Note: the PDK is modified. The flow below ran on ASAP7 with modified .lib files, in which the cells' delays, pin capacitances and power were randomly rescaled. The results are therefore not those of the original ASAP7. The other PDK files (.lef, .gds, wire RC) are unchanged.

**src/rtl/uart_tx_arb_pkg.sv**
```systemverilog
// Shared definitions for the UART transmit arbiter.
//   arb_state_e : arbiter FSM states (TAG is only reachable when UART_TX_ARB_TAG_EN is defined)
//   TAG_NIBBLE  : upper nibble of the per-packet tag byte
//   ack_cnt_w() : width of the write-acknowledge timeout counter
package uart_tx_arb_pkg;

    typedef enum logic [1:0] {
        ARB      = 2'd0,
        TAG      = 2'd1,
        SEND     = 2'd2,
        WAIT_ACK = 2'd3
    } arb_state_e;

    localparam logic [3:0] TAG_NIBBLE = 4'hA;

    // The counter must be able to hold the value ACK_TIMEOUT itself.
    function automatic int ack_cnt_w(input int timeout);
        return (timeout < 1) ? 1 : $clog2(timeout + 1);
    endfunction

endpackage

```
**src/rtl/uart_rr_arbiter.sv**
```systemverilog
// Combinational round-robin select.
//   i_valid : request vector
//   i_ptr   : highest-priority index for this decision
//   o_gnt   : first valid index at or after i_ptr, wrapping at NUM_REQ-1
//   o_any   : at least one request is valid
module uart_rr_arbiter
    import uart_tx_arb_pkg::*;
#(
    parameter int NUM_REQ = 4,
    parameter int IDW     = 2
) (
    input  logic [NUM_REQ-1:0] i_valid,
    input  logic [IDW-1:0]     i_ptr,
    output logic [IDW-1:0]     o_gnt,
    output logic               o_any
);

    int                 w_idx;
    logic [NUM_REQ-1:0] w_sh;

    always_comb begin
        o_gnt = '0;
        o_any = 1'b0;
        w_idx = 0;
        w_sh  = '0;
        for (int k = 0; k < NUM_REQ; k++) begin
            w_idx = int'(i_ptr) + k;
            if (w_idx >= NUM_REQ) w_idx = w_idx - NUM_REQ;
            // Shift rather than index so the select is width-clean for any NUM_REQ.
            w_sh = i_valid >> w_idx;
            if (!o_any && w_sh[0]) begin
                o_any = 1'b1;
                o_gnt = IDW'(w_idx);
            end
        end
    end

endmodule

```
**src/rtl/uart_tx_arbiter.sv**
```systemverilog
// Shares one no-FIFO UART transmitter among NUM_REQ byte sources.
// Round-robin grant per packet, held until the byte flagged req_last is accepted.
// Each byte is written to the holding register, then the txrdy fall is awaited.
// Optional feature macro: UART_TX_ARB_TAG_EN -- prefixes each packet with the tag
// byte {4'hA, grant_id}.
// Ports:
//   clk, reset  : clock, asynchronous active-high reset
//   req_valid   : per-requester byte valid        req_data : byte i at [8i+7:8i]
//   req_last    : per-requester end of packet     req_ready: byte i accepted this cycle
//   uart_txrdy  : UART holding register empty
//   uart_wr     : one-cycle write strobe          uart_wdata : byte written
//   grant_id    : current/last grant              busy : FSM not in ARB
//   ack_err     : sticky, txrdy never dropped after a write
module uart_tx_arbiter
    import uart_tx_arb_pkg::*;
#(
    parameter int NUM_REQ     = 4,
    parameter int IDW         = 2,
    parameter int ACK_TIMEOUT = 15
) (
    input  logic                 clk,
    input  logic                 reset,
    input  logic [NUM_REQ-1:0]   req_valid,
    input  logic [8*NUM_REQ-1:0] req_data,
    input  logic [NUM_REQ-1:0]   req_last,
    output logic [NUM_REQ-1:0]   req_ready,
    input  logic                 uart_txrdy,
    output logic                 uart_wr,
    output logic [7:0]           uart_wdata,
    output logic [IDW-1:0]       grant_id,
    output logic                 busy,
    output logic                 ack_err
);

    localparam int CW = ack_cnt_w(ACK_TIMEOUT);

    arb_state_e         r_state, w_next;
    logic [IDW-1:0]     r_ptr, r_grant, w_gnt;
    logic               w_any;
    logic               r_wr, r_last, r_ack_err;
    logic [7:0]         r_wdata;
    logic [CW-1:0]      r_cnt;
    logic [NUM_REQ-1:0] w_ready;
    logic               w_sel_valid, w_sel_last;
    logic [7:0]         w_sel_data;
    logic               w_accept, w_tag_wr, w_grant_load, w_tmo;

    uart_rr_arbiter #(
        .NUM_REQ (NUM_REQ),
        .IDW     (IDW)
    ) u_rr (
        .i_valid (req_valid),
        .i_ptr   (r_ptr),
        .o_gnt   (w_gnt),
        .o_any   (w_any)
    );

    // Mux out the granted requester's lane.
    always_comb begin
        w_sel_valid = 1'b0;
        w_sel_last  = 1'b0;
        w_sel_data  = '0;
        for (int i = 0; i < NUM_REQ; i++) begin
            if (r_grant == IDW'(i)) begin
                w_sel_valid = req_valid[i];
                w_sel_last  = req_last[i];
                w_sel_data  = req_data[8*i +: 8];
            end
        end
    end

    assign w_tmo = (r_cnt == CW'(ACK_TIMEOUT));

    always_ff @(posedge clk or posedge reset) begin
        if (reset) r_state <= ARB;
        else       r_state <= w_next;
    end

    always_comb begin
        w_next       = r_state;
        w_ready      = '0;
        w_accept     = 1'b0;
        w_tag_wr     = 1'b0;
        w_grant_load = 1'b0;
        case (r_state)
            ARB: begin
                if (w_any) begin
                    w_grant_load = 1'b1;
`ifdef UART_TX_ARB_TAG_EN
                    w_next = TAG;
`else
                    w_next = SEND;
`endif
                end
            end
            TAG: begin
`ifdef UART_TX_ARB_TAG_EN
                if (uart_txrdy) begin
                    w_tag_wr = 1'b1;
                    w_next   = WAIT_ACK;
                end
`else
                w_next = ARB;
`endif
            end
            SEND: begin
                // Valid dropping mid-packet simply parks here; the grant is not released.
                w_accept = uart_txrdy & w_sel_valid;
                for (int i = 0; i < NUM_REQ; i++)
                    w_ready[i] = w_accept && (r_grant == IDW'(i));
                if (w_accept) w_next = WAIT_ACK;
            end
            WAIT_ACK: begin
                // A timeout is handled exactly like a real acknowledge.
                if (!uart_txrdy || w_tmo) w_next = r_last ? ARB : SEND;
            end
            default: w_next = ARB;
        endcase
    end

    always_ff @(posedge clk or posedge reset) begin
        if (reset) begin
            r_ptr     <= '0;
            r_grant   <= '0;
            r_wr      <= 1'b0;
            r_wdata   <= '0;
            r_last    <= 1'b0;
            r_cnt     <= '0;
            r_ack_err <= 1'b0;
        end else begin
            r_wr <= w_accept | w_tag_wr;
            if (w_grant_load) begin
                r_grant <= w_gnt;
                r_ptr   <= (int'(w_gnt) == NUM_REQ - 1) ? '0 : w_gnt + 1'b1;
            end
            if (w_accept) begin
                r_wdata <= w_sel_data;
                r_last  <= w_sel_last;
            end else if (w_tag_wr) begin
                // The tag never ends a packet, so its acknowledge returns to SEND.
                r_wdata <= {TAG_NIBBLE, 4'(r_grant)};
                r_last  <= 1'b0;
            end
            r_cnt <= (r_state == WAIT_ACK) ? r_cnt + 1'b1 : '0;
            if (r_state == WAIT_ACK && w_tmo && uart_txrdy) r_ack_err <= 1'b1;
        end
    end

    assign req_ready  = w_ready;
    assign uart_wr    = r_wr;
    assign uart_wdata = r_wdata;
    assign grant_id   = r_grant;
    assign busy       = (r_state != ARB);
    assign ack_err    = r_ack_err;

endmodule

```
**config.mk**
```make
export PLATFORM = asap7
export DESIGN_NAME = uart_tx_arbiter
export DESIGN_NICKNAME = d
export VERILOG_FILES = /design/src/rtl/uart_tx_arb_pkg.sv /design/src/rtl/uart_rr_arbiter.sv /design/src/rtl/uart_tx_arbiter.sv
export SDC_FILE = /design/constraint.sdc
export NUM_CORES = 1
export LEC_CHECK = 0
export ABC_AREA = 1
export BC_NLDM_LIB_FILES = /design/modified/asap7sc7p5t_AO_RVT_FF_nldm_211120.lib /design/modified/asap7sc7p5t_INVBUF_RVT_FF_nldm_220122.lib /design/modified/asap7sc7p5t_OA_RVT_FF_nldm_211120.lib /design/modified/asap7sc7p5t_SIMPLE_RVT_FF_nldm_211120.lib /design/modified/asap7sc7p5t_SEQ_RVT_FF_nldm_220123.lib
export BUFFER_PORTS_ARGS = -buffer_cell BUFx2_ASAP7_75t_R
export CORE_AREA = 1 1 11.9 9.4
export CORNER = BC
export DETAILED_ROUTE_END_ITERATION = 8
export DIE_AREA = 0 0 12.9 10.4
export GPL_ROUTABILITY_DRIVEN = 0
export HOLD_SLACK_MARGIN = 10.0
export PLACE_DENSITY = 0.63
export SLEW_MARGIN = 10
export SYNTH_ARGS = -nofsm -noshare
export SYNTH_HDL_FRONTEND = slang
export SYNTH_SLANG_ARGS = --single-unit
```
**constraint.sdc**
```tcl
# times in ps, capacitances in fF
create_clock -name clk -period 270 [get_ports clk]
set_clock_uncertainty 10 [all_clocks]
set_input_delay 67.5 -clock clk [delete_from_list [all_inputs] [get_ports clk]]
set_output_delay 67.5 -clock clk [all_outputs]
set_load 5 [all_outputs]
```
**asap7_excerpts/config.mk**
```make
# Some lines of asap7/config.mk
# The design's config.mk overrides what is set with ?=.
export DONT_USE_CELLS          = *x1p*_ASAP7* *xp*_ASAP7*
export DONT_USE_CELLS          += SDF* ICG*
export MIN_ROUTING_LAYER       ?= M2
export MIN_CLK_ROUTING_LAYER   ?= M4
export MAX_ROUTING_LAYER       ?= M7
```
**asap7_excerpts/tech.lef**
```lef
# Some lines of asap7/lef/asap7_tech_1x_201209.lef
LAYER M1
  TYPE ROUTING ;
  DIRECTION VERTICAL ;
  PITCH 0.036 ;
  WIDTH 0.018 ;
END M1
LAYER M2
  TYPE ROUTING ;
  DIRECTION HORIZONTAL ;
  WIDTH 0.018 ;
  PITCH 0.045 0.036 ;
END M2
LAYER M3
  TYPE ROUTING ;
  DIRECTION VERTICAL ;
  PITCH 0.036 ;
  WIDTH 0.018 ;
END M3
LAYER M4
  TYPE ROUTING ;
  DIRECTION HORIZONTAL ;
  PITCH 0.048 ;
  WIDTH 0.024 ;
END M4
LAYER M5
  TYPE ROUTING ;
  DIRECTION VERTICAL ;
  PITCH 0.048 ;
  WIDTH 0.024 ;
END M5
LAYER M6
  TYPE ROUTING ;
  DIRECTION HORIZONTAL ;
  PITCH 0.064 ;
  WIDTH 0.032 ;
END M6
LAYER M7
  TYPE ROUTING ;
  DIRECTION VERTICAL ;
  PITCH 0.064 ;
  WIDTH 0.032 ;
  TYPE ROUTING ;
  DIRECTION VERTICAL ;
END M7
# Some lines of asap7/lef/asap7sc7p5t_28_R_1x_220121a.lef
SITE asap7sc7p5t
  CLASS CORE ;
  SIZE 0.054 BY 0.270 ;
END asap7sc7p5t
```
**asap7_excerpts/setRC.tcl**
```tcl
# Some lines of asap7/setRC.tcl
# Resistance in kohm and capacitance in fF, per um of wire. Final timing uses extracted values instead.
set_layer_rc -layer M2 -resistance 4.62311E-02 -capacitance 1.84542E-01
set_layer_rc -layer M3 -resistance 3.63251E-02 -capacitance 1.53955E-01
set_layer_rc -layer M4 -resistance 2.03083E-02 -capacitance 1.89434E-01
set_layer_rc -layer M5 -resistance 1.93005E-02 -capacitance 1.71593E-01
set_layer_rc -layer M6 -resistance 1.18619E-02 -capacitance 1.76146E-01
set_layer_rc -layer M7 -resistance 1.25311E-02 -capacitance 1.47030E-01
set_wire_rc -signal -resistance 3.23151E-02 -capacitance 1.73323E-01
set_wire_rc -clock -resistance 5.13971E-02 -capacitance 1.44549E-01
```
**asap7_excerpts/modified/cells.lib**
```liberty
/* modified .lib (not the original values) */
/* An excerpt, not the whole library; the values are the modified ones that the flow read. It holds,
   for a selection of cell families, the type with the most total area after synthesis of run 1.
   Some cells of the worst setup path after synthesis of run 1 are included. Some of that path's
   arcs have their delay table, with only the index points near the path's slews and loads. Of an
   arc's conditions, only those that set its delay on the path are kept. The other tables are
   samples, cut to their first index points. Units and nominal conditions, the same in each file,
   are given once. Everything else is left out. */
/* /design/modified/asap7sc7p5t_AO_RVT_FF_nldm_211120.lib (modified) */
library (asap7sc7p5t_AO_RVT_FF_nldm_211120) {
  delay_model : table_lookup;
  capacitive_load_unit (1,ff);
  leakage_power_unit : "1pW";
  time_unit : "1ps";
  voltage_unit : "1V";
  nom_voltage : 0.77;
  lu_table_template (delay_template_7x7_x1) {
    variable_1 : input_net_transition;
    variable_2 : total_output_net_capacitance;
  }
  cell (AO21x1_ASAP7_75t_R) {
    area : 0.08748;
    leakage_power () {
      value : 87.7562;
    }
    pin (Y) {
      direction : output;
      function : "(A1 * A2) + (B)";
      max_capacitance : 46.08;
    }
    pin (A1) {
      direction : input;
      capacitance : 0.74401;
    }
    pin (A2) {
      direction : input;
      capacitance : 0.761008;
    }
    pin (B) {
      direction : input;
      capacitance : 0.761356;
    }
  }
  cell (AO22x2_ASAP7_75t_R) {
    area : 0.1458;
    pin (Y) {
      direction : output;
      function : "(A1 * A2) + (B1 * B2)";
      max_capacitance : 92.16;
      timing () {
        related_pin : "A1";
        timing_sense : positive_unate;
        timing_type : combinational;
        when : "(A2 * !B1 * B2)";
        cell_fall (delay_template_7x7_x1) {
          index_1 ("5, 10");
          index_2 ("1.44, 2.88");
          values ( \
            "14.8181, 16.7623", \
            "15.7735, 17.7186" \
          );
        }
      }
    }
    pin (A1) {
      direction : input;
      capacitance : 0.687245;
    }
    pin (A2) {
      direction : input;
      capacitance : 0.746932;
    }
    pin (B1) {
      direction : input;
      capacitance : 0.731257;
    }
    pin (B2) {
      direction : input;
      capacitance : 0.778519;
    }
  }
}
/* /design/modified/asap7sc7p5t_INVBUF_RVT_FF_nldm_220122.lib (modified) */
library (asap7sc7p5t_INVBUF_RVT_FF_nldm_211120) {
  lu_table_template (delay_template_7x7_x1) {
    variable_1 : input_net_transition;
    variable_2 : total_output_net_capacitance;
  }
  cell (BUFx3_ASAP7_75t_R) {
    area : 0.08748;
    pin (Y) {
      direction : output;
      function : "A";
      max_capacitance : 92.16;
      timing () {
        related_pin : "A";
        timing_sense : positive_unate;
        timing_type : combinational;
        cell_rise (delay_template_7x7_x1) {
          index_1 ("10, 20");
          index_2 ("5.76, 11.52, 23.04");
          values ( \
            "12.3651, 16.08, 23.2788", \
            "14.2761, 17.961, 25.1621" \
          );
        }
      }
    }
    pin (A) {
      direction : input;
      capacitance : 0.658837;
    }
  }
  cell (BUFx6f_ASAP7_75t_R) {
    area : 0.1458;
    leakage_power () {
      value : 297.46;
    }
    pin (Y) {
      direction : output;
      function : "A";
      max_capacitance : 184.32;
    }
    pin (A) {
      direction : input;
      capacitance : 1.2665;
    }
  }
  cell (INVx1_ASAP7_75t_R) {
    area : 0.04374;
    leakage_power () {
      value : 22.179;
    }
    pin (Y) {
      direction : output;
      function : "!A";
      max_capacitance : 46.08;
    }
    pin (A) {
      direction : input;
      capacitance : 0.717902;
    }
  }
  cell (INVx2_ASAP7_75t_R) {
    area : 0.05832;
    pin (Y) {
      direction : output;
      function : "!A";
      max_capacitance : 92.16;
      timing () {
        related_pin : "A";
        timing_sense : negative_unate;
        timing_type : combinational;
        cell_fall (delay_template_7x7_x1) {
          index_1 ("5, 10, 20");
          index_2 ("2.88, 5.76, 11.52");
          values ( \
            "3.41243, 5.27401, 8.97067", \
            "4.23514, 6.13613, 9.84181", \
            "5.41511, 7.78305, 11.5557" \
          );
        }
      }
    }
    pin (A) {
      direction : input;
      capacitance : 1.38647;
    }
  }
}
/* /design/modified/asap7sc7p5t_OA_RVT_FF_nldm_211120.lib (modified) */
library (asap7sc7p5t_OA_RVT_FF_nldm_211120) {
  lu_table_template (delay_template_7x7_x1) {
    variable_1 : input_net_transition;
    variable_2 : total_output_net_capacitance;
  }
  power_lut_template (power_template_7x7_x1) {
    variable_1 : input_transition_time;
    variable_2 : total_output_net_capacitance;
  }
  cell (OAI21x1_ASAP7_75t_R) {
    area : 0.11664;
    leakage_power () {
      value : 87.9116;
    }
    pin (Y) {
      direction : output;
      function : "(!A1 * !A2) + (!B)";
      max_capacitance : 46.08;
      timing () {
        related_pin : "A1";
        timing_sense : negative_unate;
        timing_type : combinational;
        cell_rise (delay_template_7x7_x1) {
          index_1 ("5, 10");
          index_2 ("1.44, 2.88");
          values ( \
            "6.01023, 8.34561", \
            "6.9397, 9.28223" \
          );
        }
      }
      internal_power () {
        related_pin : "B";
        when : "(!A1 * A2)";
        rise_power (power_template_7x7_x1) {
          index_1 ("5, 10");
          index_2 ("0.72, 1.44, 2.88");
          values ( \
            "0.327282, 0.33361, 0.342412", \
            "0.3197, 0.323518, 0.331587" \
          );
        }
      }
    }
    pin (A1) {
      direction : input;
      capacitance : 1.30117;
    }
    pin (A2) {
      direction : input;
      capacitance : 1.13287;
    }
    pin (B) {
      direction : input;
      capacitance : 1.44783;
    }
  }
}
/* /design/modified/asap7sc7p5t_SIMPLE_RVT_FF_nldm_211120.lib (modified) */
library (asap7sc7p5t_SIMPLE_RVT_FF_nldm_250407) {
  lu_table_template (delay_template_7x7) {
    variable_1 : input_net_transition;
    variable_2 : total_output_net_capacitance;
  }
  power_lut_template (power_template_7x7) {
    variable_1 : input_transition_time;
    variable_2 : total_output_net_capacitance;
  }
  cell (AND3x1_ASAP7_75t_R) {
    area : 0.08748;
    cell_leakage_power : 49.6514;
    leakage_power () {
      value : 49.6514;
    }
    pin (Y) {
      direction : output;
      function : "(A * B * C)";
      max_capacitance : 46.08;
      timing () {
        related_pin : "A";
        timing_sense : positive_unate;
        timing_type : combinational;
        cell_rise (delay_template_7x7) {
          index_1 ("5, 10");
          index_2 ("0.72, 1.44, 2.88");
          values ( \
            "12.6672, 14.7259, 18.2413", \
            "13.677, 15.7243, 19.2343" \
          );
        }
      }
    }
    pin (A) {
      direction : input;
      capacitance : 0.522658;
    }
    pin (B) {
      direction : input;
      capacitance : 0.489958;
    }
    pin (C) {
      direction : input;
      capacitance : 0.516334;
    }
  }
  cell (NAND2x1_ASAP7_75t_R) {
    area : 0.08748;
    cell_leakage_power : 82.5158;
    leakage_power () {
      value : 82.5158;
    }
    pin (Y) {
      direction : output;
      function : "(!A) + (!B)";
      max_capacitance : 46.08;
      internal_power () {
        related_pin : "B";
        rise_power (power_template_7x7) {
          index_1 ("5, 10");
          index_2 ("0.72, 1.44, 2.88");
          values ( \
            "0.173525, 0.189719, 0.204536", \
            "0.158265, 0.172315, 0.188657" \
          );
        }
      }
    }
    pin (A) {
      direction : input;
      capacitance : 1.01424;
    }
    pin (B) {
      direction : input;
      capacitance : 1.01572;
    }
  }
  cell (NAND2x2_ASAP7_75t_R) {
    area : 0.1458;
    pin (Y) {
      direction : output;
      function : "(!A) + (!B)";
      max_capacitance : 92.16;
      timing () {
        related_pin : "B";
        timing_sense : negative_unate;
        timing_type : combinational;
        cell_rise (delay_template_7x7) {
          index_1 ("5, 10");
          index_2 ("2.88, 5.76");
          values ( \
            "4.89664, 7.2112", \
            "5.8243, 8.14987" \
          );
        }
      }
    }
    pin (A) {
      direction : input;
      capacitance : 1.97314;
    }
    pin (B) {
      direction : input;
      capacitance : 2.08845;
    }
  }
  cell (NOR2x1_ASAP7_75t_R) {
    area : 0.08748;
    cell_leakage_power : 28.8999;
    leakage_power () {
      value : 28.8999;
    }
    pin (Y) {
      direction : output;
      function : "(!A * !B)";
      max_capacitance : 46.08;
      timing () {
        related_pin : "B";
        timing_sense : negative_unate;
        timing_type : combinational;
        cell_fall (delay_template_7x7) {
          index_1 ("10, 20, 40");
          index_2 ("2.88, 5.76, 11.52");
          values ( \
            "8.30227, 12.7907, 21.6362", \
            "10.3028, 14.8575, 23.7347", \
            "13.2049, 18.8457, 27.971" \
          );
        }
      }
    }
    pin (A) {
      direction : input;
      capacitance : 1.13302;
    }
    pin (B) {
      direction : input;
      capacitance : 1.14836;
    }
  }
  cell (TIEHIx1_ASAP7_75t_R) {
    area : 0.04374;
    cell_leakage_power : 0.614041;
    leakage_power () {
      value : 0.614041;
    }
    pin (H) {
      direction : output;
      function : "1";
    }
  }
}
/* /design/modified/asap7sc7p5t_SEQ_RVT_FF_nldm_220123.lib (modified) */
library (asap7sc7p5t_SEQ_RVT_FF_nldm_220123) {
  lu_table_template (delay_template_7x7) {
    variable_1 : input_net_transition;
    variable_2 : total_output_net_capacitance;
  }
  power_lut_template (passive_power_template_7x1) {
    variable_1 : input_transition_time;
  }
  cell (DFFASRHQNx1_ASAP7_75t_R) {
    area : 0.37908;
    leakage_power () {
      value : 104.869;
    }
    pin (QN) {
      direction : output;
      function : "IQN";
      max_capacitance : 46.08;
      timing () {
        related_pin : "CLK";
        timing_sense : non_unate;
        timing_type : rising_edge;
        cell_rise (delay_template_7x7) {
          index_1 ("5, 10");
          index_2 ("0.72, 1.44, 2.88");
          values ( \
            "20.6886, 22.6664, 25.931", \
            "21.537, 23.5206, 26.7867" \
          );
        }
      }
    }
    pin (CLK) {
      direction : input;
      capacitance : 0.392459;
      internal_power () {
        when : "(!D * !RESETN * !SETN * !QN)";
        rise_power (passive_power_template_7x1) {
          index_1 ("5, 10, 20");
          values ( \
            "0.210735, 0.207686, 0.204732" \
          );
        }
      }
    }
    pin (D) {
      direction : input;
      capacitance : 0.486275;
    }
    pin (RESETN) {
      direction : input;
      capacitance : 0.626269;
    }
    pin (SETN) {
      direction : input;
      capacitance : 0.908279;
    }
    ff (IQN,IQNN) {
      clear : "!SETN";
      clocked_on : "CLK";
      next_state : "!D";
      preset : "!RESETN";
    }
  }
}
```
Results with the modified .lib:
# ---- After elaboration in Yosys (flattened, before gate mapping)
# Cells that the tools add are included.
dict set report word_totals {
  register_bits 21
  in_bits 43
  out_inout_bits 17
  word_cells 92
}
dict set report classes {
  addsub 9
  order_cmp 4
  n_eq_ne 11
  shift 4
  muxes 37
  n_bitwise 1
  n_reduce_logical 18
}
# operator n
set ops {}
lappend ops {{32-bit 2-to-1 mux} 4}
lappend ops {{4-bit by 32-bit >> shifter with 1-bit output} 4}
lappend ops {{32-bit by 4-bit >= comparator with 1-bit output, second input constant} 3}
lappend ops {{32-bit by 4-bit subtractor with 32-bit output, second input constant} 3}
lappend ops {{8-bit 2-to-1 mux} 5}
lappend ops {{2-bit 2-to-1 mux} 9}
lappend ops {{1-bit 2-to-1 mux} 16}
lappend ops {{1-bit logical AND} 9}
lappend ops {{2-bit equality test, second input constant} 4}
lappend ops {{4-bit 2-to-1 mux} 2}
lappend ops {{2-bit case mux with 4 select lines} 1}
lappend ops {{2-bit by 2-bit adder with 3-bit output, second input constant} 2}
lappend ops {{2-bit by 1-bit equality test with 1-bit output, second input constant} 3}
lappend ops {{4-bit by 1-bit adder with 4-bit output, second input constant} 1}
lappend ops {{4-bit equality test, second input constant} 1}
lappend ops {{1-bit zero test} 4}
lappend ops {{2-bit zero test} 2}
lappend ops {{2-bit inequality test, second input constant} 2}
lappend ops {{2-bit by 3-bit subtractor with 4-bit output, second input constant} 1}
lappend ops {{2-bit by 1-bit adder with 3-bit output, second input constant} 1}
lappend ops {{2-bit by 3-bit >= comparator with 1-bit output, second input constant} 1}
lappend ops {{3-bit AND reduction} 1}
lappend ops {{2-bit by 1-bit adder with 2-bit output, second input constant} 1}
lappend ops {{2-bit by 1-bit inequality test with 1-bit output, second input constant} 1}
lappend ops {{other kinds (3)} 3}

# ---- Longest topological paths before layout
# Gate-level depths: netlist of run 1.
dict set report logic_depth {
  word_depth 15
  mapped_depth 14
  mapped_depth_nobuf 13
}

# ---- Modules after synthesis
# A second synthesis of run 1 with hierarchy kept.
dict set report unflattened {
  hier_cells 255
  area_unflattened_um2 28.898
}
# module n_inst cells_per_inst area_each_um2
set modules_own_cells {}
lappend modules_own_cells {uart_tx_arbiter 1 193 23.022}
lappend modules_own_cells {uart_rr_arbiter 1 62 5.876}

# ---- Worst setup path after synthesis of run 1
# No wires, ideal clock.
dict set report synth_timing {
  path_kind {input port to output port}
  start {in req_valid[0]}
  end {out req_ready[0]}
  arrival_ps 129.8
  setup_slack_ps 62.7
  stages 6
  n_path_buf 1
  cell_sequence {AO22x2 OAI21x1 INVx2 NAND2x2 BUFx3 NOR2x1}
}
dict set report synth_via {
  elab_chain_len 7
}
# item line_no
set synth_rtl {}
lappend synth_rtl {{start, declared} uart_tx_arbiter.sv:23} ;# input logic [NUM_REQ-1:0] req_valid,
lappend synth_rtl {{1-bit 2-to-1 mux (4 in a row)} uart_tx_arbiter.sv:64} ;# if (r_grant == IDW'(i)) begin
lappend synth_rtl {{1-bit bitwise AND} uart_tx_arbiter.sv:108} ;# w_accept = uart_txrdy & w_sel_valid;
lappend synth_rtl {{1-bit logical AND} uart_tx_arbiter.sv:110} ;# w_ready[i] = w_accept && (r_grant == IDW'(i));
lappend synth_rtl {{4-bit 2-to-1 mux} uart_tx_arbiter.sv:85} ;# case (r_state)
lappend synth_rtl {{end, declared} uart_tx_arbiter.sv:26} ;# output logic [NUM_REQ-1:0] req_ready,
# Every way passes these cells.

# ---- Worst setup path after layout of run 1
dict set report layout_timing {
  start {reg r_grant[0], in the netlist grant_id[0]}
  end {out req_ready[3]}
}
dict set report layout_via {
  elab_chain_len 8
}
# item line_no
set layout_rtl {}
lappend layout_rtl {{start, declared} uart_tx_arbiter.sv:38} ;# logic [IDW-1:0] r_ptr, r_grant, w_gnt;
lappend layout_rtl {{start signal, assigned} uart_tx_arbiter.sv:133} ;# r_grant <= w_gnt;
lappend layout_rtl {{2-bit zero test} uart_tx_arbiter.sv:64}
lappend layout_rtl {{1-bit 2-to-1 mux (4 in a row)} uart_tx_arbiter.sv:64}
lappend layout_rtl {{1-bit bitwise AND} uart_tx_arbiter.sv:108}
lappend layout_rtl {{1-bit logical AND (*)} uart_tx_arbiter.sv:110}
lappend layout_rtl {{4-bit 2-to-1 mux (*)} uart_tx_arbiter.sv:85}
# Every way passes the cells marked *; elsewhere a longest branch is shown, timed or not.

# ---- The excerpt's cells in the synthesized netlist of run 1
# lib_cell n area_um2
set synth_cell_usage {}
lappend synth_cell_usage {DFFASRHQNx1 21 7.961}
lappend synth_cell_usage {NAND2x1 49 4.287}
lappend synth_cell_usage {OAI21x1 12 1.400}
lappend synth_cell_usage {INVx1 30 1.312}
lappend synth_cell_usage {NOR2x1 15 1.312}
lappend synth_cell_usage {AO21x1 12 1.050}
lappend synth_cell_usage {AND3x1 6 0.525}
lappend synth_cell_usage {BUFx6f 3 0.437}
lappend synth_cell_usage {NAND2x2 3 0.437}
lappend synth_cell_usage {AO22x2 2 0.292}
lappend synth_cell_usage {INVx2 5 0.292}
lappend synth_cell_usage {BUFx3 2 0.175}
lappend synth_cell_usage {TIEHIx1 1 0.044}
lappend synth_cell_usage {{other types (14)} 46 6.240}
lappend synth_cell_usage {total 207 25.763}

# ---- Slew, load and delay along the worst setup path after synthesis of run 1
# No wires, ideal clock.
dict set report synth_path_start {
  path_kind {input port to output port}
  input_arrival_ps 67.5
}
# lib_cell arc edges input_slew_ps load_cap_fF cell_delay_ps t_out_ps
set synth_arcs {}
lappend synth_arcs {AO22x2 {A1 to Y} {fall to fall} 0.0 1.29 13.7 81.2}
lappend synth_arcs {OAI21x1 {A1 to Y} {fall to rise} 6.2 2.40 7.8 88.9}
lappend synth_arcs {INVx2 {A to Y} {rise to fall} 12.4 3.87 5.2 94.1}
lappend synth_arcs {NAND2x2 {B to Y} {fall to rise} 6.7 4.28 6.3 100.5}
lappend synth_arcs {BUFx3 {A to Y} {rise to rise} 10.8 11.26 16.1 116.5}
lappend synth_arcs {NOR2x1 {B to Y} {rise to fall} 17.8 5.00 13.2 129.8}
dict set report synth_path_end {
  arrival_ps 129.8
  required_time_ps 192.5
  setup_slack_ps 62.7
}

Results with the modified .lib:
==> results.md, run 1 <==
Critical path:
- The largest single stage delay on the critical path is 38 ps.
- The worst-case reg-to-reg path depth is 9.
- In this run the critical register-to-register path is launched from grant_id[0]$_DFFE_PP0P_.
- The most critical setup path has its endpoint at req_ready[3].
- The arrival time of the worst setup path is 154 ps.
- The most frequent cell on the critical path is INVx2_ASAP7_75t_R.
- The highest-delay cell along the critical path is DFFASRHQNx1_ASAP7_75t_R.
- STA puts the critical path data required time at 193 ps.
- The worst setup path is of the reg2out kind.
- The worst register-to-register path has a setup slack of 113 ps.
- In this run the worst path has a maximum fanout of 11.
- STA classifies the critical path startpoint as a flop.
- The start point of the critical path is grant_id[0]$_DFFE_PP0P_.
- The endpoint class of the critical path is an output pin.
- The terminus of the critical flop-to-flop path is uart_wdata[5]$_DFFE_PP0P_.
- The signal on the critical path passes through NAND2x1 > INVx2 > AO22x2 > OAI21x1 > INVx2 > NAND2x2 > NOR2x1 > BUFx2.

Synth:
- Counting every instance in the synthesized netlist gives 207.
- Sequential elements use 30.9% of the synthesized area.
- For this run, asynchronously set or reset flops after synthesis account for 100%.
- The top flip-flop cell by instance count after synthesis is DFFASRHQNx1_ASAP7_75t_R.
- For this run, the number of Yosys warnings is 1.
- After synthesis the cells add up to 25.8 um2.
- By area the synthesized netlist is led by DFFASRHQNx1_ASAP7_75t_R 31%, NAND2x1_ASAP7_75t_R 17%, OAI21x1_ASAP7_75t_R 5.4%.
- The mean instance size in the synthesized netlist is 0.124 um2.
- The top cell type by area accounts for 30.9% of the synthesized area.
- The post-synthesis sequential element count is 21.
- The synthesized netlist contains 27 unique library cells.
- The library cell occupying the most area in the post-synthesis netlist is DFFASRHQNx1_ASAP7_75t_R.

Global routing:
- The layer flagged by global routing as most heavily used is M2.
- The wire length of the first global-routing pass is 858 um.
- The remaining global-route overflow is 0.
- The global-route track usage on M4 is 2.24%.
- The M2 usage is 11.4%.
- Global routing used 8.57% of the available M3 tracks.
- The number of global-route vias before repair is 1899.
- The pin count of the biggest net entering global routing is 22.
- The global-route usage over all layers is 4.93%.

STA:
- The slew of the pin with the lowest slew margin is 61.0 ps.
- Derived from the worst setup path, the maximum achievable clock frequency is 4330 MHz.
- The max-slew violation count was 0.
- The worst pin sits at a relative slew slack of 80.9%.
- The number of endpoints with negative hold slack in the final report came to 0.
- Subtracting the final worst setup slack from the clock period gives 231 ps.
- The number of failing setup endpoints in the final timing report is 0.
- In the finished design, the share of the clock period the worst path needs comes to 85.6%.
- Setup repair after global routing left no endpoint under its margin.
- The setup TNS is 0 ps.

Floorplanning:
- In this run the core area contains 30 standard-cell rows.
- The top-level port count is 60.
- The region available for standard cell placement spans 87.9 um2.
- For this configuration, the core starts out at a cell density of 29.3%.
- Measured along the y axis, the die boundary spans 10.4 um.
- In this run the horizontal extent of the chip is 12.9 um.
- The die covers 134 um2.

Detailed routing:
- The M4 routed wirelength is 50 um.
- The number of iterations in the first detailed-routing pass is 2.
- The count of nets left with antenna violations after detail routing is 0.
- The routed via count is 1895.
- The first routing iteration left 23 violations.
- The post-detailed-routing wire length is 533 um.
- The post-route M2 wirelength is 223 um.
- Dividing the detail-routed wire length by the instance count gives 1.54 um.
- In the routed layout, each cell is associated on average with a via count of 5.49.
- The M3 routed wirelength is 219 um.
- After detailed routing, the number of remaining DRC violations is 0.

Layout:
- The area of the multi-input gates is 15.0 um2.
- The number of antenna diodes in the final layout is 0.
- The post-route netlist has 33.3% of its cells at a drive strength greater than 1.
- The post-layout net count is 329.
- The number of fill cells in the layout is 463.
- The synthesis-to-finish area growth is 25.3%.
- The register cell area after layout is 7.96 um2.
- The count of cells in the finished layout, fillers not included, comes to 345.

Power:
- VDD sags by at most 0.00574 V.
- The analysis attributes to cell leakage a power of 0.0150 uW.
- Sequential cells account for 18.5% of the total power.
- The share of total power dissipated in combinational logic is 75.7%.
- The clock network burns 5.7% of the power.
- The internal power of the cells totals 360 uW.
- The power per cell area is 28700 mW/mm2.
- The reported net switching power is 566 uW.
- Of the total power, the share spent switching nets is 61.1%.

Outcome:
- The flow ran to the end, and the final reports show no timing, DRC or antenna violations.

Clock tree:
- The number of buffers inserted to repair setup after CTS is 0.
- The number of clock sinks is 21.
- Clock latency on the worst-skew pair, taken at its later pin, is 27 ps.
- In this run, post-CTS repair resized a total of 0 instances.
- The longest clock path from root to sink contains 2 buffers.
- The number of levels the H-tree was split into is 1.
- TritonCTS built the clock tree.
- The number of hold buffers added after CTS is 0.
- The clock root buffer is BUFx4_ASAP7_75t_R.
- The number of buffers created by CTS is 3.
- The clock transition time at the flip-flop clock pins of the worst setup and hold paths is 12 ps.

Placement:
- The HPWL after detailed placement is 455 um.
- The number of instances in the placed design is 341.
- In this run the tool buffered the top-level ports with 59 buffer cells.

Job:
- Across the run, the number of max-cap violations was 0.

Worst hold path:
- The launch point of the worst hold path is uart_wdata[7]$_DFFE_PP0P_.
- The type of the most critical hold path is reg2reg.
logic make-up after synthesis:
logic type / share of synthesized area, %
buf+inv: 10.6
flops: 30.9
simple gates: 36.0
compound gates: 22.4
other cells: 0.170
power by group through the flow:
| stage | logic [uW] | registers (uW) | clock network, uW |
|---|---|---|---|
| 2_1_floorplan | 683 | 131 | 0 |
| 3_3_place_gp | 704 | 174 | 0 |
| 3_5_place_dp | 708 | 174 | 0 |
| 4_1_cts | 709 | 173 | 54.7 |
| 5_1_grt | 738 | 176 | 57.7 |
| 6_report | 702 | 172 | 53.1 |
layout make-up:
| type | instances | share of cell area, % |
|---|---|---|
| inverter | 38 | 5.74 |
| clock buffer | 4 | 1.17 |
| timing repair buffer | 60 | 13.6 |
| multi-input combinational | 141 | 46.6 |
| sequential | 21 | 24.7 |
| tap | 60 | 5.42 |
| tie | 21 | 2.85 |
critical path, delay by kind of cell (launching register included):
| family | cells | cell delay (ps) |
|---|---|---|
| AOI/OAI and AO/OA | 2 | 24 |
| DFF | 1 | 38 |
| buffers and inverters | 3 | 28 |
| and+or+nand+nor | 3 | 32 |
synthesized netlist by cell type, types with 3 or more instances:
cell type and instances:
NAND2x1_ASAP7_75t_R 49, INVx1_ASAP7_75t_R 30, DFFASRHQNx1_ASAP7_75t_R 21, NOR2x1_ASAP7_75t_R 15
AO21x1_ASAP7_75t_R 12, OAI21x1_ASAP7_75t_R 12, AO22x1_ASAP7_75t_R 8, OAI22x1_ASAP7_75t_R 7
AND3x1_ASAP7_75t_R 6, NAND3x1_ASAP7_75t_R 6, AND2x2_ASAP7_75t_R 5, INVx2_ASAP7_75t_R 5
NOR2x2_ASAP7_75t_R 5, AO21x2_ASAP7_75t_R 4, BUFx6f_ASAP7_75t_R 3, NAND2x2_ASAP7_75t_R 3
routing by layer:
metal,share of wire [%],vias to the layer above
M1,-,790
M7,0,-
M3,41,95
M2,42,968
M5,7.5,0
M4,9.4,42
M6,0,0
how the worst min path moves through the flow:
stage / slack, ps / depth (start not counted) / to
finish: 16 / 3 / uart_wdata[7]$_DFFE_PP0P_
global placement: 16 / 3 / uart_wdata[7]$_DFFE_PP0P_
floorplan: 16 / 2 / r_cnt[3]$_DFF_PP0_
global route: 17 / 3 / uart_wdata[7]$_DFFE_PP0P_
CTS: 16 / 3 / uart_wdata[7]$_DFFE_PP0P_
detailed placement: 16 / 3 / uart_wdata[7]$_DFFE_PP0P_
registers in the layout, indices dropped and copies added (netlist names):
signal and count:
ack_err 1, r_ptr 2, grant_id 2, uart_wdata 8, uart_wr 1, r_state 2, r_cnt 4, r_last 1
cells in the final DEF, fill, tap and decap left out:
cell,synthesis,layout
AND2x2_ASAP7_75t_R,5,5
AND2x4_ASAP7_75t_R,2,2
AND3x1_ASAP7_75t_R,6,6
AO21x1_ASAP7_75t_R,12,12
AO21x2_ASAP7_75t_R,4,4
AO22x1_ASAP7_75t_R,8,8
AO22x2_ASAP7_75t_R,2,2
AOI21x1_ASAP7_75t_R,2,2
AOI221x1_ASAP7_75t_R,1,1
BUFx2_ASAP7_75t_R,0,60
BUFx3_ASAP7_75t_R,2,1
BUFx4_ASAP7_75t_R,0,3
DFFASRHQNx1_ASAP7_75t_R,21,21
INVx1_ASAP7_75t_R,30,30
INVx2_ASAP7_75t_R,5,5
INVx3_ASAP7_75t_R,2,2
INVx5_ASAP7_75t_R,1,1
NAND2x1_ASAP7_75t_R,49,49
NAND2x2_ASAP7_75t_R,3,3
NAND3x1_ASAP7_75t_R,6,6
NAND3x2_ASAP7_75t_R,1,1
NOR2x1_ASAP7_75t_R,15,15
NOR2x2_ASAP7_75t_R,5,5
OA21x2_ASAP7_75t_R,1,1
OAI21x1_ASAP7_75t_R,12,12
OAI22x1_ASAP7_75t_R,7,7
TIEHIx1_ASAP7_75t_R,1,21
through the flow:
| stage | total power (uW) | utilization, % | cell area [um2] | setup WS [ps] | hold slack (ps) |
|---|---|---|---|---|---|
| floorplan | 814 | - | 26.6 | 62.7 | 16.1 |
| global placement | 878 | 36.3 | 31.9 | 49.9 | 15.7 |
| detailed placement | 882 | 36.3 | 31.9 | 49.7 | 15.6 |
| CTS | 936 | 36.7 | 32.3 | 39.1 | 15.9 |
| global route | 972 | 36.7 | 32.3 | 34.7 | 17.4 |
| finish | 926 | 36.7 | 32.3 | 38.8 | 16.2 |
No activity file was read; power rests on OpenSTA's default activity.
==> run 2: changes to the inputs <==
--- a/config.mk
+++ b/config.mk
@@ -5,16 +5,15 @@
 export SDC_FILE = /design/constraint.sdc
 export NUM_CORES = 1
 export LEC_CHECK = 0
-export ABC_AREA = 1
 export BC_NLDM_LIB_FILES = /design/modified/asap7sc7p5t_AO_RVT_FF_nldm_211120.lib /design/modified/asap7sc7p5t_INVBUF_RVT_FF_nldm_220122.lib /design/modified/asap7sc7p5t_OA_RVT_FF_nldm_211120.lib /design/modified/asap7sc7p5t_SIMPLE_RVT_FF_nldm_211120.lib /design/modified/asap7sc7p5t_SEQ_RVT_FF_nldm_220123.lib
 export BUFFER_PORTS_ARGS = -buffer_cell BUFx2_ASAP7_75t_R
-export CORE_AREA = 1 1 11.9 9.4
+export CORE_AREA = 1 1 10.8 8.6
 export CORNER = BC
 export DETAILED_ROUTE_END_ITERATION = 8
-export DIE_AREA = 0 0 12.9 10.4
+export DIE_AREA = 0 0 11.8 9.6
 export GPL_ROUTABILITY_DRIVEN = 0
 export HOLD_SLACK_MARGIN = 10.0
-export PLACE_DENSITY = 0.63
+export PLACE_DENSITY = 0.65
 export SLEW_MARGIN = 10
 export SYNTH_ARGS = -nofsm -noshare
 export SYNTH_HDL_FRONTEND = slang
Results with the modified .lib:
==> results.md, run 2 <==
Floorplanning:
- The area enclosed by the die boundary is 113 um2.
- The effective utilization at floorplan is 29.4%.
- The core region is 71.3 um2.
- From bottom edge to top edge, the die measures 9.60 um.
- In this run the horizontal extent of the chip is 11.8 um.
- The site row count is 27.
- For this design the top-level I/O count stands at 60.

Power:
- The peak supply drop is 0.00697 V.
- The proportion of power drawn by the clock network is 7.0%.
- The relative contribution of combinational cells to total power is 65.1%.
- The sequential share of power is 27.9%.
- The internal power is 306 uW.
- In this run the power density over the cells is 22900 mW/mm2.
- For this design the total switching power over the nets is 323 uW.
- Net switching is 51.3% of the power.
- For this design the static power due to leakage is 0.0119 uW.

Clock tree:
- The maximum count of clock buffers along a single path is 2.
- After clock tree synthesis, the clock-pin slew on the worst setup and hold paths is 15 ps.
- TritonCTS built the clock tree.
- The number of levels the H-tree was split into is 1.
- The clock latency on the worst-skew pair is 23 ps.
- The post-cts repair resize count is 0.
- The number of buffers inserted to repair setup after CTS is 0.
- The number of buffers created by CTS is 3.
- The number of clock sinks is 21.
- The clock root buffer is BUFx2_ASAP7_75t_R.
- The number of hold buffers added after CTS is 0.

Critical path:
- The highest-delay cell along the critical path is OR5x1_ASAP7_75t_R.
- The endpoint class of the critical path is an output pin.
- STA classifies the critical path startpoint as a primary input.
- The category of the critical setup timing path is in2out.
- Data on the critical path arrives at its endpoint at 155 ps.
- The worst endpoint required time is 193 ps.
- The critical path goes through BUFx2 > NAND2x1 > OA211x2 > OR5x1 > INVx1 > AND3x1 > BUFx2.
- The most numerous cell type found on the critical path is BUFx2_ASAP7_75t_R.
- For this run, the slowest stage of the critical path takes 20 ps.
- Along the worst path, the maximum fanout reaches 6.

Synth:
- Sorting the synthesized cells by how often they occur yields 36 x INVx1_ASAP7_75t_R, 22 x NAND2x1_ASAP7_75t_R, 21 x DFFASRHQNx1_ASAP7_75t_R.
- In this run, distinct cell masters in the synthesized netlist total 27.
- The sequential-to-total area share from yosys stat is 38.0%.
- Yosys attributes the largest share of cell area to DFFASRHQNx1_ASAP7_75t_R 38%, OA211x2_ASAP7_75t_R 9.5%, NAND2x1_ASAP7_75t_R 9.2%.
- The top flip-flop cell by instance count after synthesis is DFFASRHQNx1_ASAP7_75t_R.
- The synthesized netlist devotes 0% of its cell area to adder and majority cells.
- The main combinational cell family by area after synthesis is compound AO/OA/AOI/OAI gates.
- The synthesized netlist devotes 24.4% of its cell area to compound gates.
- The synthesized netlist occupies a cell area of 21.0 um2.
- Summed over all instances, the cell type with the most area after synthesis is DFFASRHQNx1_ASAP7_75t_R.
- The post-synthesis sequential element count is 21.
- The post-synthesis xor/xnor area fraction is 1.53%.
- The most frequent cell after synthesis is INVx1_ASAP7_75t_R.
- The post-synthesis simple-gate area fraction is 23.8%.
- In this run the mean area of a mapped cell was 0.124 um2.
- The async set or reset register ratio after synthesis is 100%.
- The share of synthesized area in the top cell type comes to 38.0%.
- In the synthesized netlist, the number of instances is 169.
- The number of warnings issued by yosys is 1.

STA:
- Hold is met by 10.7 ps.
- The final worst slack is 37.4 ps.
- The max-slew violation count came to 0.
- The setup TNS is 0 ps.
- Static timing analysis puts the maximum clock frequency at 4300 MHz.
- The slew of the pin with the lowest slew margin is 69.3 ps.
- The number of failing setup endpoints in the final timing report is 0.
- The relative slew slack is 78.4%.
- Setup repair after global routing left no endpoint under its margin.
- The final clock period utilization by the worst path is 86.1%.
- The smallest clock period supported by the final layout is computed as 233 ps.
- The number of endpoints with negative hold slack in the final report came to 0.

Detailed routing:
- The post-detailed-route DRC marker count is 0.
- After detailed routing, the M3 layer carries 200 um of wire.
- In the final routing, the length of wire on M2 measures 183 um.
- The M4 routed wirelength is 53 um.
- The routed via count is 1703.
- The number of design-rule violations left by the first detailed-router iteration is 30.
- The routed wirelength normalized by instance count is 1.54 um.
- The count of nets left with antenna violations after detail routing is 0.
- The average vias per placed instance is 5.68.
- The post-detailed-routing wire length is 462 um.
- Routed signal wires occupy layers up through M5.
- The first detailed-routing pass took 2 iterations.

Layout:
- The post-layout net count is 290.
- Leaving out fill and tap cells, the most frequent cell in the layout is BUFx2_ASAP7_75t_R.
- The number of inserted diodes is 0.
- The top cell types in the final layout, fill and taps aside, are 63 x BUFx2_ASAP7_75t_R, 36 x INVx1_ASAP7_75t_R, 22 x NAND2x1_ASAP7_75t_R.
- Once layout is complete, the utilization of the core stands at 38.4%.
- The number of flip-flops under the largest register name is 8.
- The post-route netlist has 41.9% of its cells at a drive strength greater than 1.
- Relative to the synthesized area, the layout overhead comes to 30.8%.

Global routing:
- The remaining global-route overflow is 0.
- For this run, the total global-route usage over all layers was measured as 5.21%.
- The first global-routing pass estimated 736 um of wire.
- The pin count of the biggest net entering global routing is 35.
- The number of global-route vias before repair is 1668.

Worst hold path:
- The type of the most critical hold path is reg2reg.

Placement:
- Port buffering added 59 buffers.
- The HPWL after detailed placement is 374 um.
- Timing analysis after detailed placement gives a worst setup slack of 37.4 ps.

Job:
- The number of max-cap violations is 0.

Outcome:
- The flow ran to the end, and the final reports show no timing, DRC or antenna violations.
[run 2: cell count changes after synthesis, sizes merged, moves of 7 or more]
cell / before / now
OAI22: 7 / 0
OA211: 0 / 17
NAND2: 52 / 22
OR3: 0 / 9
AO22: 10 / 0
NOR2: 20 / 3
[run 2: final cells by class]
class                   instances  area (um2)
clock buffers                   4       0.292
flip-flops and latches         21        7.96
tie cells                      21       0.919
fillers                       390        43.9
inverters                      36        1.57
multi-input cells             101        10.4
repair buffers                 63        4.65
well taps                      54        1.57
[run 2: metal layers]
layer,vias to the layer above,global-route usage [%]
M7,-,0
M2,886,11.2
M6,0,0
M3,98,9.69
M1,688,-
M5,0,1.83
M4,31,2.91
[run 2: critical path: cells and delay by family]
kind	cells	cell delay, ps
AOI/OAI and AO/OA	1	16
and+or+nand+nor	3	37
buffers and inverters	3	32
[run 2: through the flow]
stage,power [uW],cells,area [um2]
5_1_grt,660,300,27.4
3_5_place_dp,593,296,27.1
6_report,629,300,27.4
2_1_floorplan,526,189,21.8
3_3_place_gp,589,296,27.1
4_1_cts,638,300,27.4
[run 2: cell families (layout without fill, tap and decap cells)]
logic type,count (synthesis),in the layout
XOR/XNOR,2,2
AND/OR/NAND/NOR,54,54
flip-flops,21,21
buffers and inverters,46,103
other,1,21
AO/OA/AOI/OAI,45,45
[run 2: power by group through the flow]
stage | registers (uW) | clock network, uW | logic [uW]
after detailed placement | 178 | 0 | 415
after floorplan | 153 | 0 | 373
after CTS | 176 | 45.7 | 416
after global routing | 180 | 49.0 | 431
after global placement | 177 | 0 | 412
final | 175 | 43.9 | 410
[run 2: worst paths after layout]
kind | startpoint | to | slack, ps | depth (start not counted)
max | req_valid[0] | req_ready[0] | 37 | 7
min | ack_err$_DFFE_PP0P_ | ack_err$_DFFE_PP0P_ | 11 | 1
max reg2reg | grant_id[1]$_DFFE_PP0P_ | uart_wdata[4]$_DFFE_PP0P_ | 127 | 5
min reg2reg | ack_err$_DFFE_PP0P_ | ack_err$_DFFE_PP0P_ | 11 | 1
max in group asynchronous | reset | r_last$_DFFE_PP0P_ | 189 | 2
min in group asynchronous | reset | r_cnt[2]$_DFF_PP0_ | 51 | 2
==> run 3: changes to the inputs <==
--- a/config.mk
+++ b/config.mk
@@ -7,10 +7,10 @@
 export LEC_CHECK = 0
 export BC_NLDM_LIB_FILES = /design/modified/asap7sc7p5t_AO_RVT_FF_nldm_211120.lib /design/modified/asap7sc7p5t_INVBUF_RVT_FF_nldm_220122.lib /design/modified/asap7sc7p5t_OA_RVT_FF_nldm_211120.lib /design/modified/asap7sc7p5t_SIMPLE_RVT_FF_nldm_211120.lib /design/modified/asap7sc7p5t_SEQ_RVT_FF_nldm_220123.lib
 export BUFFER_PORTS_ARGS = -buffer_cell BUFx2_ASAP7_75t_R
-export CORE_AREA = 1 1 10.8 8.6
+export CORE_AREA = 1 1 9.5 9.7
 export CORNER = BC
 export DETAILED_ROUTE_END_ITERATION = 8
-export DIE_AREA = 0 0 11.8 9.6
+export DIE_AREA = 0 0 10.5 10.7
 export GPL_ROUTABILITY_DRIVEN = 0
 export HOLD_SLACK_MARGIN = 10.0
 export PLACE_DENSITY = 0.65
Results with the modified .lib:
==> results.md, run 3 (same netlist as run 2, synthesis figures left out) <==
Outcome:
- The flow ran to the end, and the final reports show no timing, DRC or antenna violations.

Critical path:
- Setup slack on the worst reg-to-reg path comes out at 114 ps.
- In this run the worst setup path terminates at req_ready[1].
- In this run the critical register-to-register path is launched from grant_id[0]$_DFFE_PP0P_.
- The worst setup path is launched from a flop.
- Data arrives at the worst endpoint at 159 ps.
- The terminus of the critical flop-to-flop path is uart_wdata[7]$_DFFE_PP0P_.
- Tracing the worst setup path back leads to its startpoint at grant_id[0]$_DFFE_PP0P_.
- At the worst endpoint, the required time is 193 ps.
- The worst setup path is captured at an output pin.
- The worst-case reg-to-reg path depth is 6.
- Along the worst path, the maximum fanout reaches 14.
- The worst setup path is of the reg2out kind.

Detailed routing:
- The post-detailed-routing wire length is 461 um.
- The number of iterations in the first detailed-routing pass is 4.
- The detail route stage leaves a number of antenna-violating nets equal to 0.
- The number of design-rule violations left by the first detailed-router iteration is 54.
- The post-detailed-route DRC marker count is 0.
- The routed via count is 1695.
- After detailed routing, the average wire length per cell comes to 1.50 um.
- The average vias per placed instance is 5.52.

Global routing:
- The number of global-route vias before repair is 1671.
- In the global route stage, M2 resource usage came out at 10.9%.
- Entering global routing, the biggest net connects 37 pins.
- The most utilized layer in the global route result is M2.
- The global-route track usage on M4 is 1.95%.
- The global-route usage over all layers is 5.20%.
- The wire length of the first global-routing pass is 742 um.
- Summed over all layers, the global routing overflow is 0.
- For this run, global-route usage on M3 was measured as 9.55%.

Clock tree:
- In this run the number of H-tree levels came out at 1.
- Clock-pin slew was measured on the worst setup and hold paths at 15 ps.
- The clock root buffer is BUFx2_ASAP7_75t_R.
- Counting the buffers created by CTS gives 3.
- The clock latency on the worst-skew pair is 22 ps.
- The number of clock sinks is 21.
- Post-CTS repair changed the size of 0 cells.
- The number of buffers inserted to repair setup after CTS is 0.
- The CTS tree is built.
- The number of hold buffers added after CTS is 0.
- The maximum count of clock buffers along a single path is 2.

Placement:
- The HPWL after detailed placement is 367 um.
- The number of I/O port buffers is 59.
- The instance area at placement is 27.3 um2.

Power:
- Summed over all cells, the static leakage comes to 0.0118 uW.
- In this run the power density over the cells is 22700 mW/mm2.
- The peak supply drop is 0.00473 V.

STA:
- The number of endpoints with negative hold slack in the final report was 0.
- Static timing analysis puts the maximum clock frequency at 4220 MHz.
- The setup TNS is 0 ps.
- Setup violations remaining at the end of the flow were counted as 0.
- At the pin with the least slew margin, the transition time is 60.4 ps.
- In this run the tightest slew margin relative to its limit is 81.1%.
- The max-slew violation count is 0.
- Setup repair after global routing left no endpoint under its margin.
- The final clock period utilization by the worst path is 87.7%.
- The clock period minus worst slack is 237 ps.

Floorplanning:
- The overall die width is 10.5 um.
- The die is 10.7 um tall.
- The effective utilization at floorplan is 29.7%.
- The site row count is 31.
- The top-level port count is 60.
- The area enclosed by the die boundary is 112 um2.
- In this run the standard cell core region covers 70.5 um2.

Layout:
- The most frequent standard cell in the layout excluding fill and tap cells is BUFx2_ASAP7_75t_R.
- The finished cells cover 27.5 um2.
- In the final design database the tool counted 289 nets.
- The register with the most flip-flops in the layout has 8 of them.
- The number of inserted diodes is 0.
- The final core utilization is 39.1%.
- The layout cell share with drive strength beyond 1 is 41.6%.
- The synthesis-to-finish area growth is 31.5%.
- Leaving out fill and tap cells, the most frequent cells in the layout are 63 x BUFx2_ASAP7_75t_R, 36 x INVx1_ASAP7_75t_R, 22 x NAND2x1_ASAP7_75t_R.

Job:
- Across the run, the number of max-cap violations was 0.

Worst hold path:
- The type of the most critical hold path is reg2reg.
-- run 3: changes by cell type in the layout (fill, tap and decap cells not counted), sizes merged --
cell	previous run	this run
BUF	67	66
-- run 3: worst max-delay path, cell delays in order, from the launching register on --
cell and delay [ps]:
DFFASRHQNx1_ASAP7_75t_R 38, INVx1_ASAP7_75t_R 20, OA211x2_ASAP7_75t_R 24, OR5x1_ASAP7_75t_R 20, INVx1_ASAP7_75t_R 7, AND3x1_ASAP7_75t_R 14
BUFx2_ASAP7_75t_R 13
-- run 3: routing by layer --
metal | routed length, um | vias to the layer above
M4 | 45 | 32
M7 | 0 | -
M6 | 0 | 0
M2 | 177 | 871
M3 | 200 | 106
M1 | - | 686
M5 | 38 | 0
-- run 3: worst min-delay path by stage --
stage,slack [ps],depth (start not counted),from,endpoint
after floorplan,9,1,ack_err$_DFFE_PP0P_,ack_err$_DFFE_PP0P_
final,10,1,ack_err$_DFFE_PP0P_,ack_err$_DFFE_PP0P_
after global routing,11,1,ack_err$_DFFE_PP0P_,ack_err$_DFFE_PP0P_
after CTS,10,1,ack_err$_DFFE_PP0P_,ack_err$_DFFE_PP0P_
after global placement,10,1,ack_err$_DFFE_PP0P_,ack_err$_DFFE_PP0P_
after detailed placement,10,1,ack_err$_DFFE_PP0P_,ack_err$_DFFE_PP0P_
-- run 3: final cells by class --
class,count,area (um2)
Multi-Input combinational cell,101,10.4
Clock buffer,4,0.292
Tie cell,21,0.919
Sequential cell,21,7.96
Timing Repair Buffer,62,4.56
Inverter,36,1.57
Fill cell,414,43.0
Tap cell,62,1.81
-- run 3: through the flow --
stage / worst slack, ps / instances / hold slack (ps) / power, uW
floorplan: 55.3 / 189 / 9.34 / 526
global placement: 38.8 / 303 / 10.2 / 585
detailed placement: 37.6 / 303 / 10.3 / 587
CTS: 31.3 / 307 / 10.5 / 632
global route: 24.9 / 307 / 10.8 / 655
finish: 33.2 / 307 / 10.3 / 626
-- run 3: power breakdown --
part / switching [uW] / internal (uW)
Clock: 29.5 / 14.4
Combinational: 233 / 175
Sequential: 60.6 / 114
